===== config.mk =====
export PLATFORM = ihp-sg13g2
export DESIGN_NAME = edge_detect_multi
export DESIGN_NICKNAME = d
export VERILOG_FILES = /design/src/rtl/edge_detect_multi.sv
export SDC_FILE = /design/constraint.sdc
export NUM_CORES = 1
export LEC_CHECK = 0
export BUFFER_PORTS_ARGS = -buffer_cell sg13g2_buf_2
export CAP_MARGIN = 25
export CORE_UTILIZATION = 61
export CTS_BUF_LIST = sg13g2_buf_8
export CTS_CLUSTER_DIAMETER = 150
export DETAILED_ROUTE_END_ITERATION = 6
export PLACE_DENSITY = 0.79
export SYNTH_ARGS = -nofsm -noshare
export SYNTH_HDL_FRONTEND = slang
export SYNTH_SLANG_ARGS = --single-unit

===== constraint.sdc =====
create_clock -name clk -period 1.9 [get_ports clk]
set_input_delay 0.38 -clock clk [delete_from_list [all_inputs] [get_ports clk]]
set_output_delay 0.38 -clock clk [all_outputs]
set_load 0.02 [all_outputs]

===== src/rtl/edge_detect_multi.sv =====
// Multi-channel synchronised, glitch-filtered edge detector with per-channel edge select.
// Ports: clk, rst (sync, active-high), level/mode/filt_len in; lvl_filt/tick out.
// Optional EDGE_DETECT_CNT_EN adds cnt_clr in and edge_cnt out (16-bit saturating per channel).
module edge_detect_multi #(
  parameter int CH          = 4,
  parameter int SYNC_STAGES = 2,
  parameter int FILT_W      = 8
) (
  input  logic              clk,
  input  logic              rst,
  input  logic [CH-1:0]     level,
  input  logic [2*CH-1:0]   mode,
  input  logic [FILT_W-1:0] filt_len,
`ifdef EDGE_DETECT_CNT_EN
  input  logic              cnt_clr,
  output logic [16*CH-1:0]  edge_cnt,
`endif
  output logic [CH-1:0]     lvl_filt,
  output logic [CH-1:0]     tick
);

  localparam logic [2:0] ARM_LAST = 3'(SYNC_STAGES);

  logic [CH-1:0]     sync_q [SYNC_STAGES];
  logic [CH-1:0]     sync;
  logic [FILT_W-1:0] cnt_q [CH];
  logic [FILT_W-1:0] cnt_d [CH];
  logic [CH-1:0]     filt_q, filt_d;
  logic [CH-1:0]     tick_q, tick_d;
  logic [2:0]        arm_q;
  logic              armed_q;
  logic [FILT_W:0]   len_eff;

  assign sync = sync_q[SYNC_STAGES-1];
  assign len_eff = (filt_len == '0) ? (FILT_W+1)'(1)
                                    : {1'b0, filt_len};

  always_ff @(posedge clk) begin
    if (rst) begin
      for (int s = 0; s < SYNC_STAGES; s++)
        sync_q[s] <= '0;
    end else begin
      sync_q[0] <= level;
      for (int s = 1; s < SYNC_STAGES; s++)
        sync_q[s] <= sync_q[s-1];
    end
  end

  // Unarmed for SYNC_STAGES+1 edges so the
  // chain flushes before edges can qualify.
  always_ff @(posedge clk) begin
    if (rst) begin
      arm_q   <= '0;
      armed_q <= 1'b0;
    end else if (!armed_q) begin
      arm_q <= arm_q + 3'd1;
      if (arm_q == ARM_LAST)
        armed_q <= 1'b1;
    end
  end

  always_comb begin
    filt_d = filt_q;
    tick_d = '0;
    for (int i = 0; i < CH; i++) begin
      cnt_d[i] = cnt_q[i];
      if (!armed_q) begin
        filt_d[i] = sync[i];
        cnt_d[i]  = '0;
      end else if (sync[i] == filt_q[i]) begin
        cnt_d[i] = '0;
      end else if (({1'b0, cnt_q[i]} + (FILT_W+1)'(1))
                   >= len_eff) begin
        filt_d[i] = ~filt_q[i];
        cnt_d[i]  = '0;
        // rising uses mode bit 2i, falling 2i+1
        tick_d[i] = filt_q[i] ? mode[2*i+1]
                              : mode[2*i];
      end else begin
        cnt_d[i] = cnt_q[i] + FILT_W'(1);
      end
    end
  end

  always_ff @(posedge clk) begin
    if (rst) begin
      filt_q <= '0;
      tick_q <= '0;
      for (int i = 0; i < CH; i++)
        cnt_q[i] <= '0;
    end else begin
      filt_q <= filt_d;
      tick_q <= tick_d;
      for (int i = 0; i < CH; i++)
        cnt_q[i] <= cnt_d[i];
    end
  end

  assign lvl_filt = filt_q;
  assign tick     = tick_q;

`ifdef EDGE_DETECT_CNT_EN
  logic [15:0] ecnt_q [CH];

  always_ff @(posedge clk) begin
    if (rst || cnt_clr) begin
      for (int i = 0; i < CH; i++)
        ecnt_q[i] <= '0;
    end else begin
      for (int i = 0; i < CH; i++)
        if (tick_q[i] && ecnt_q[i] != 16'hFFFF)
          ecnt_q[i] <= ecnt_q[i] + 16'd1;
    end
  end

  for (genvar g = 0; g < CH; g++) begin : g_cnt
    assign edge_cnt[16*g +: 16] = ecnt_q[g];
  end
`endif

endmodule


==> results.toml, run 1 <==
[timing]
rsz0062_at_grt = "no"
hold_viol = 0
slew_headroom = 0.820
fin_crit_sh = 0.907
maxSlewViolCount = 0
fmax_mhz = 580
tns_ps = 0
tightest_slew_ps = 451
setup_viol_count_final = 0
post-route-min-period_ps = 1720
drv_fanout = 0
fin_skew_ps = 2.98

[cts]
htreeDepth = 3
cts_resized = 0
path_clk_slew_ps = 30
cts_root_buffer = "buf_8"
cts_tree = "built"
clk_latency_ps = 170
post-cts-setup-buffer-count = 0
cts.sink_count = 52
clk_path_buf_depth = 2
numCtsBuffers = 9
holdBufCountCts = 0

[routing]
drc = 0
dr_total_vias = 3208
wl_metal2_um = 6160
metal3_length_um = 4490
drtIter0Drc = 243
drt-total-wl_um = 11100
ant_nets = 0
viasPerCell = 5.97
wl_per_cell_um = 20.6
drtPass1Iterations = 4
routed-wl-metal4_um = 416

[cells_and_area]
area_growth_pct = 6.77
final_cell_mix = "nor2_1 (55), dfrbpq_1 (52), tiehi (52)"
antenna_cells = 0
finalNonFillerCells = 537
seqCellArea_mm2 = 0.00255
finalNetCount = 557
final_common_cell = "nor2_1"
multiInputGateArea_mm2 = 0.00356
nFillCells = 574
drive_above_1_share = 0.101

[logic_synthesis]
synth_top_cell_by_area = "dfrbpq_1"
yosysSeqAreaShare = 0.373
synth_ff_type = "dfrbpq_1"
synth.top_cell.area_share = 0.373
syn-instance-count = 460
ys_types = 39
ys_warn_count = 1
ys_ff_latch = 52
synthTopCellsByArea = "dfrbpq_1 (37%), nor2_1 (5.8%), xnor2_1 (4.7%)"
synth_area_mm2 = 0.00683
synth.avg_cell_area_um2 = 14.8

[grt]
overflow = 0
grt_use_total = 0.0812
antenna_found_initial = 0
grt_pass1_vias = 3176
grt_max_degree = 9
grt_pass1_wl_um = 19000

[worst_setup_path]
endpoint_kind = "flop"
arrival_ps = 1760
start_kind = "input pin"
crit_fanout = 8
r2r_slack_ps = 200
crit_type = "input pin to flop"
required_ps = 1930

[placement]
io_buffers = 29
gp_congestion = 0.474
place_inst = 524
dpl.hpwl_um = 8760

[power]
powerDensity_mw_per_mm2 = 321
p_leak_nw = 240
ir_drop_uv = 3630

[floorplanning]
std_cell_rows = 27
die_height_um = 141
tap_cells = 0
die_x_um = 141
dieArea_mm2 = 0.0198
io_pins = 30
core_mm2 = 0.0107
start_util = 0.637

[run]
maxCapViolCount = 0

[worst_hold_path]
hp-class = "flop to flop"

[status]
status = "completed"
[kinds of logic after synthesis]
logic type / share of synthesized area
AO/OA/AOI/OAI: 0.152
multiplexers: 0.0215
other: 0.00106
buffers and inverters: 0.105
AND/OR/NAND/NOR: 0.269
XOR/XNOR: 0.0786
flip-flops: 0.373
[cells in the mapped netlist (2+ instances only)]
library cell and n:
a21o_1 15, a21oi_1 28, a221oi_1 17, a22oi_1 13, and2_1 8, and2_2 2, and3_1 3, and4_1 5
buf_1 15, buf_2 11, buf_4 5, buf_8 12, dfrbpq_1 52, inv_1 20, mux2_1 7, nand2_1 20
nand2b_1 22, nand3_1 17, nand3b_1 3, nand4_1 4, nor2_1 55, nor2_2 7, nor2b_1 26, nor3_1 16
nor4_1 6, o21ai_1 21, or3_1 2, or4_1 2, xnor2_1 22, xor2_1 15
[path summary, 6_finish.rpt]
kind                     start           end  depth (start not counted)
setup / recovery   filt_len[6]   cnt_q[2][0]                          9
hold / removal    sync_q[0][2]  sync_q[0][6]                          1
setup reg to reg   cnt_q[2][3]   cnt_q[2][0]                          8
hold reg to reg   sync_q[0][2]  sync_q[0][6]                          1
[final cells by class]
class,instances,area share
multi-input combinational,343,0.488
inverter,20,0.0149
clock buffer,9,0.0291
tie,52,0.0518
timing repair buffer,57,0.0642
clock inverter,4,0.00299
sequential,52,0.349
[stage by stage]
stage | instance area, um2 | util | hold slack [ps] | power [mW] | worst slack, ps
floorplan | 7200 | - | 246 | 1.68 | 371
global placement | 7060 | 0.658 | 247 | 1.72 | 57.2
detailed placement | 7060 | 0.658 | 250 | 1.72 | 21.5
CTS | 7290 | 0.680 | 257 | 2.36 | 202
global route | 7290 | 0.680 | 265 | 2.42 | 64.1
finish | 7290 | 0.680 | 257 | 2.34 | 177
[critical path, stage by stage]
cell and delay, ps:
buf_2 110, buf_1 160, nor2_1 60, nand3_1 60, nand3_1 120, a221oi_1 200
a221oi_1 130, nand3b_1 420, nor2_1 110
[metal layers]
| metal | vias up | GRT usage | share of wire |
|---|---|---|---|
| Metal5 | - | 0 | 0 |
| Metal2 | 1412 | 0.222 | 0.56 |
| Metal3 | 92 | 0.115 | 0.41 |
| Metal1 | 1704 | - | - |
| Metal4 | 0 | 0.000705 | 0.038 |
[power by group]
group	internal, mW	switching [mW]
sequential	1.52	0.0174
clock	0.355	0.274
combinational	0.0757	0.0993
[registers in the layout, indices dropped and copies added (netlist names)]
register,count
armed_q,1
lvl_filt,4
cnt_q,32
sync_q,8
arm_q,3
tick,4
Power figures use the tool's default switching activity.
==> run 2, diff against run 1 <==
ABC_AREA = 1   (was unset)
CORE_UTILIZATION = 60   (was 61)
PLACE_DENSITY = 0.8   (was 0.79)
==> run 2 against run 1 <==
Area after synthesis shrank 25%. Routed wire length shrank 32%. Critical endpoint is now cnt_q[1][5]. Combinational power shrank 34%. Worst hold slack gained 3.6 ps. Final area shrank 18%. Synthesized cell count shrank 23%. Largest cell class is now flip-flops and latches. Maximum frequency grew 8.2%. Flip-flop and latch count is the same. Total power shrank 3.6%. Utilization grew 3.9 points. Critical path depth grew 7.
==> results.toml, run 2 <==
[power]
power.share.switching = 0.152
powerDensity_mw_per_mm2 = 377
power_frac_comb = 0.052
ir_drop_uv = 4920
internal_power_mw = 1.91
switchingPower_mw = 0.343
seqPwrFrac = 0.677
p_leak_nw = 172
clock_power_share = 0.272

[floorplanning]
die_x_um = 127
start_util = 0.615
tap_cells = 0
core_mm2 = 0.00832
dieArea_mm2 = 0.0162
std_cell_rows = 24
die_height_um = 127
io_pins = 30

[worst_hold_path]
hold_depth = 1
hp-class = "flop to flop"

[logic_synthesis]
synthTopCellsByCount = "nand2_1 (75), nor2_1 (56), dfrbpq_1 (52)"
synth.avg_cell_area_um2 = 14.4
synth_top_cell_by_area = "dfrbpq_1"
synth_compound_area_frac = 0.0620
ys_warn_count = 1
syn-instance-count = 356
ys_ff_latch = 52
synth_mux_area_frac = 0
synth_xor_area_frac = 0.0624
yosysSeqAreaShare = 0.498
ys_types = 22
synthTopCellsByArea = "dfrbpq_1 (50%), nand2_1 (11%), nor2_1 (7.9%)"
synth_comb_area_leader = "simple AND/OR/NAND/NOR gates"
synth.top_cell.area_share = 0.498
synth_most_common_cell = "nand2_1"
synth_ff_type = "dfrbpq_1"
synthSimpleGateAreaFrac = 0.330
synth_area_mm2 = 0.00512

[worst_setup_path]
endpoint_kind = "flop"
crit_top_cell = "nand2_1"
arrival_ps = 1630
rr_worst_depth = 13
crit_fanout = 8
cp_top_family = "simple AND/OR/NAND/NOR gates"
crit_buf_inv = 3
start_kind = "input pin"
crit_type = "input pin to flop"
worst-path-stages = 16
required_ps = 1940
critPathMaxStageDelay_ps = 210
slowest_stage = "o21ai_1"
path_cells = "buf_2 > inv_1 > nand3_1 > o21ai_1 > nand2_1 > nand2_1 > nand2_1 > nand2_1 > nand2_1 > nand2_1 > nand2_1 > nand2_1 > nand2_1 > inv_2 > nand2b_2 > nor2_1"

[cts]
holdBufCountCts = 0
path_clk_slew_ps = 30
clk_latency_ps = 170
cts_tree = "built"
numCtsBuffers = 9
htreeDepth = 3
post-cts-setup-buffer-count = 0
cts.sink_count = 52
cts_root_buffer = "buf_8"
clk_path_buf_depth = 2
cts_resized = 0

[routing]
wl_per_cell_um = 16.8
ant_nets = 0
drtIter0Drc = 113
wl_metal2_um = 4240
highest_layer = "Metal4"
drt-total-wl_um = 7540
drc = 0
metal3_length_um = 3170
drtPass1Iterations = 4
dr_total_vias = 2213
viasPerCell = 4.94
routed-wl-metal4_um = 135

[cells_and_area]
final_area_mm2 = 0.00598
nFillCells = 405
final_common_cell = "nand2_1"
drive_above_1_share = 0.127
final_cell_mix = "nand2_1 (75), nor2_1 (56), dfrbpq_1 (52), tiehi (52), inv_1 (40)"
largestRegisters = "cnt_q: 32 flops, sync_q: 8 flops"
largest_reg_flops = 32
finalNonFillerCells = 448
finalNetCount = 468
top_register = "cnt_q"
area_growth_pct = 16.8
antenna_cells = 0

[grt]
grt_pass1_wl_um = 13100
grt_use_total = 0.0707
grt_max_degree = 9
grt_pass1_vias = 2329
antenna_found_initial = 0
overflow = 0

[status]
status = "completed"

[timing]
post-route-min-period_ps = 1590
setup_viol_count_final = 0
finalWorstSetupSlack_ps = 307
whs_ps = 261
maxSlewViolCount = 0
slew_headroom = 0.898
hold_viol = 0
rsz0062_at_grt = "no"
fin_crit_sh = 0.838
tns_ps = 0
drv_fanout = 0
fmax_mhz = 628
tightest_slew_ps = 255
fin_skew_ps = 2.02

[run]
maxCapViolCount = 0

[placement]
place_ws_ps = 143
place_inst = 435
place_area_mm2 = 0.00574
io_buffers = 29
dpl.hpwl_um = 6040
gp_congestion = 0.476
[run 2: cell count changes in the layout (fill, tap and decap cells not counted), sizes merged, moves of 9 or more]
cell    before  now
a21o        15    0
a21oi       29   19
a221oi      17    0
and2        10    1
buf         66   39
inv         24   44
nand2       21   80
nor2b       26   16
o21ai       21    4
xnor2       22    8
[run 2: path summary, 6_finish.rpt]
path / startpoint / endpoint / slack (ps)
worst min register to register: sync_q[0][1] / sync_q[0][5] / 260
worst max-delay path: filt_len[7] / cnt_q[1][5] / 310
worst max register to register: cnt_q[1][0] / cnt_q[1][5] / 380
worst min-delay path: sync_q[0][1] / sync_q[0][5] / 260
[run 2: layout make-up]
class,count,area [um2],area share
Clock inverter,4,21.8,0.00364
Sequential cell,52,2550,0.426
Timing Repair Buffer,30,270,0.0452
Inverter,40,225,0.0376
Clock buffer,9,212,0.0355
Multi-Input combinational cell,261,2320,0.389
Tie cell,52,377,0.0631
[run 2: kinds of logic after synthesis]
family,after synthesis
DFF,52
xor gates and xnor gates,22
AOI/OAI and AO/OA,33
buffers and inverters,42
other,1
and+or+nand+nor,206
[run 2: power groups by stage]
stage,sequential [mW],clock (mW),combinational (mW)
6_report,1.53,0.613,0.116
5_1_grt,1.53,0.678,0.133
4_1_cts,1.53,0.637,0.116
3_5_place_dp,1.54,0,0.114
3_3_place_gp,1.54,0,0.111
2_1_floorplan,1.54,0,0.0730
[run 2: worst reg2reg max path: stages (launching register included)]
cell and delay [ps]:
dfrbpq_1 240, nand3_1 160, nor2_2 90, nand2_2 90, nor2_2 70, nand2_1 80
nor2_1 90, nand2b_1 100, a22oi_1 60, nand2_1 70, nand2_1 70, inv_2 50
nand2b_2 130, nor2_1 90
[run 2: metrics by stage]
| step | util | power (mW) |
|---|---|---|
| floorplan | - | 1.61 |
| global placement | 0.691 | 1.65 |
| detailed placement | 0.691 | 1.66 |
| CTS | 0.719 | 2.28 |
| global route | 0.719 | 2.34 |
| finish | 0.719 | 2.26 |
[run 2: per-layer routing]
| layer | up-vias | track usage |
|---|---|---|
| Metal1 | 1289 | - |
| Metal2 | 896 | 0.185 |
| Metal3 | 28 | 0.107 |
| Metal4 | 0 | 0 |
| Metal5 | - | 0 |
==> run 3, diff against run 2 <==
CORE_UTILIZATION = 54   (was 60)
PLACE_DENSITY = 0.76   (was 0.8)
clock period = 1.35 ns   (was 1.9 ns; I/O delays follow)
==> run 3 against run 2 <==
The flow now finishes with violations (setup timing). Clock-buffer cell count is the same. Worst setup slack worse by 450 ps. Flip-flop and latch count unchanged. Sequential share of layout area fell by 6.4 points. First-iteration DRC count rose by 60%. Clock skew up 1.5 ps. Global-route usage up 0.87 points.
==> results.toml, run 3 (same netlist as run 2, synthesis figures left out) <==
[worst_setup_path]
endpoint_kind = "flop"
crit_fanout = 8
critPathMaxStageDelay_ps = 190
crit_type = "flop to flop"
path_cells = "nand2_2 > nor2_2 > nand3_1 > buf_4 > xor2_1 > nor2_2 > a21oi_2 > nand2_2 > nand2_2 > nand2_2 > nand2_2 > and2_2 > nand2b_2 > buf_8 > nor2_2"
crit_top_cell = "nand2_2"
required_ps = 1400
slowest_stage = "dfrbpq_2"
arrival_ps = 1550
crit_buf_inv = 2
cp_top_family = "simple AND/OR/NAND/NOR gates"
start_kind = "flop"

[cells_and_area]
largestRegisters = "cnt_q: 32 flops, sync_q: 8 flops"
multiInputGateArea_mm2 = 0.00263
seqCellArea_mm2 = 0.00256
final_cell_mix = "buf_1 (77), nand2_1 (52), tiehi (52)"
fin_util = 0.771
nFillCells = 407
largest_reg_flops = 32
finalNetCount = 560
antenna_cells = 0
final_common_cell = "buf_1"
finalNonFillerCells = 540
top_register = "cnt_q"
area_growth_pct = 38.0
drive_above_1_share = 0.291

[timing]
finalWorstSetupSlack_ps = -146
tns_ps = -2760
slew_headroom = 0.913
whs_ps = 244
fin_crit_sh = 1.11
hold_viol = 0
post-route-min-period_ps = 1500
fin_skew_ps = 3.50
drv_fanout = 0
maxSlewViolCount = 0
setup_viol_count_final = 38
tightest_slew_ps = 218
rsz0062_at_grt = "yes"
fmax_mhz = 668

[floorplanning]
core_mm2 = 0.00916
start_util = 0.559
dieArea_mm2 = 0.0175
die_height_um = 132
io_pins = 30
std_cell_rows = 25
die_x_um = 132
tap_cells = 0

[grt]
overflow = 0
grt_use_total = 0.0794
grt_pass1_vias = 2661
antenna_found_initial = 0
grt_max_degree = 9
grt_pass1_wl_um = 15800

[routing]
ant_nets = 0
drtIter0Drc = 181
wl_per_cell_um = 19.1
dr_total_vias = 2755
viasPerCell = 5.10
drt-total-wl_um = 10300
drtPass1Iterations = 4
drc = 0

[power]
powerDensity_mw_per_mm2 = 458
ir_drop_uv = 5150
p_leak_nw = 172

[placement]
place_inst = 485
dpl.hpwl_um = 7120
place_ws_ps = -243
io_buffers = 29
gp_congestion = 0.471

[cts]
clk_latency_ps = 180
holdBufCountCts = 0
clk_path_buf_depth = 2
cts.sink_count = 52
cts_tree = "built"
path_clk_slew_ps = 30
cts_root_buffer = "buf_8"
numCtsBuffers = 9
htreeDepth = 3

[run]
maxCapViolCount = 0

[worst_hold_path]
hp-class = "input pin to flop"

[status]
violations = "setup timing"
status = "finished, violations left"
## run 3: per-stage QoR
stage	power, mW	cell area (um2)
final	3.24	7070
after global routing	3.34	7070
after CTS	3.23	6660
after detailed placement	2.34	6110
after global placement	2.34	6110
after floorplan	2.27	5490
## run 3: timing repair
action	CTS	global route
pin swaps	22	33
gates resized for setup	32	59
endpoints found under the setup margin	39	40
setup buffers	25	22
## run 3: worst reg2reg max path, delay by kind of cell (launching register included)
kind	cells	stage delay (ps)
AO/OA/AOI/OAI	1	70
XOR/XNOR	1	160
buffers and inverters	2	200
flip-flops	1	190
AND/OR/NAND/NOR	11	770
## run 3: layout make-up
cell class | instances | area share
Sequential cell | 52 | 0.362
Clock buffer | 9 | 0.0300
Tie cell | 52 | 0.0534
Multi-Input combinational cell | 261 | 0.372
Timing Repair Buffer | 122 | 0.147
Clock inverter | 4 | 0.00308
Inverter | 40 | 0.0326
## run 3: final timing paths
path / startpoint / end / slack (ps) / cells after the start
worst max-delay path: cnt_q[3][1] / cnt_q[3][6] / -150 / 15
worst min-delay path: level[3] / sync_q[0][3] / 240 / 2
worst max register to register: cnt_q[3][1] / cnt_q[3][6] / -150 / 15
worst min register to register: sync_q[0][2] / sync_q[0][6] / 250 / 1
## run 3: report_power, final
part / total [mW] / internal (mW) / switching (mW)
Clock: 0.881 / 0.500 / 0.382
Combinational: 0.204 / 0.0829 / 0.121
Sequential: 2.15 / 2.13 / 0.0207
## run 3: per-layer routing
layer   wire (um)  up-vias  part of all wire  track usage
Metal1          -     1485                 -            -
Metal4        497        0             0.048      0.00135
Metal5          0        -                 0            0
Metal2       5910     1171              0.57        0.216
Metal3       3880       99              0.38        0.113
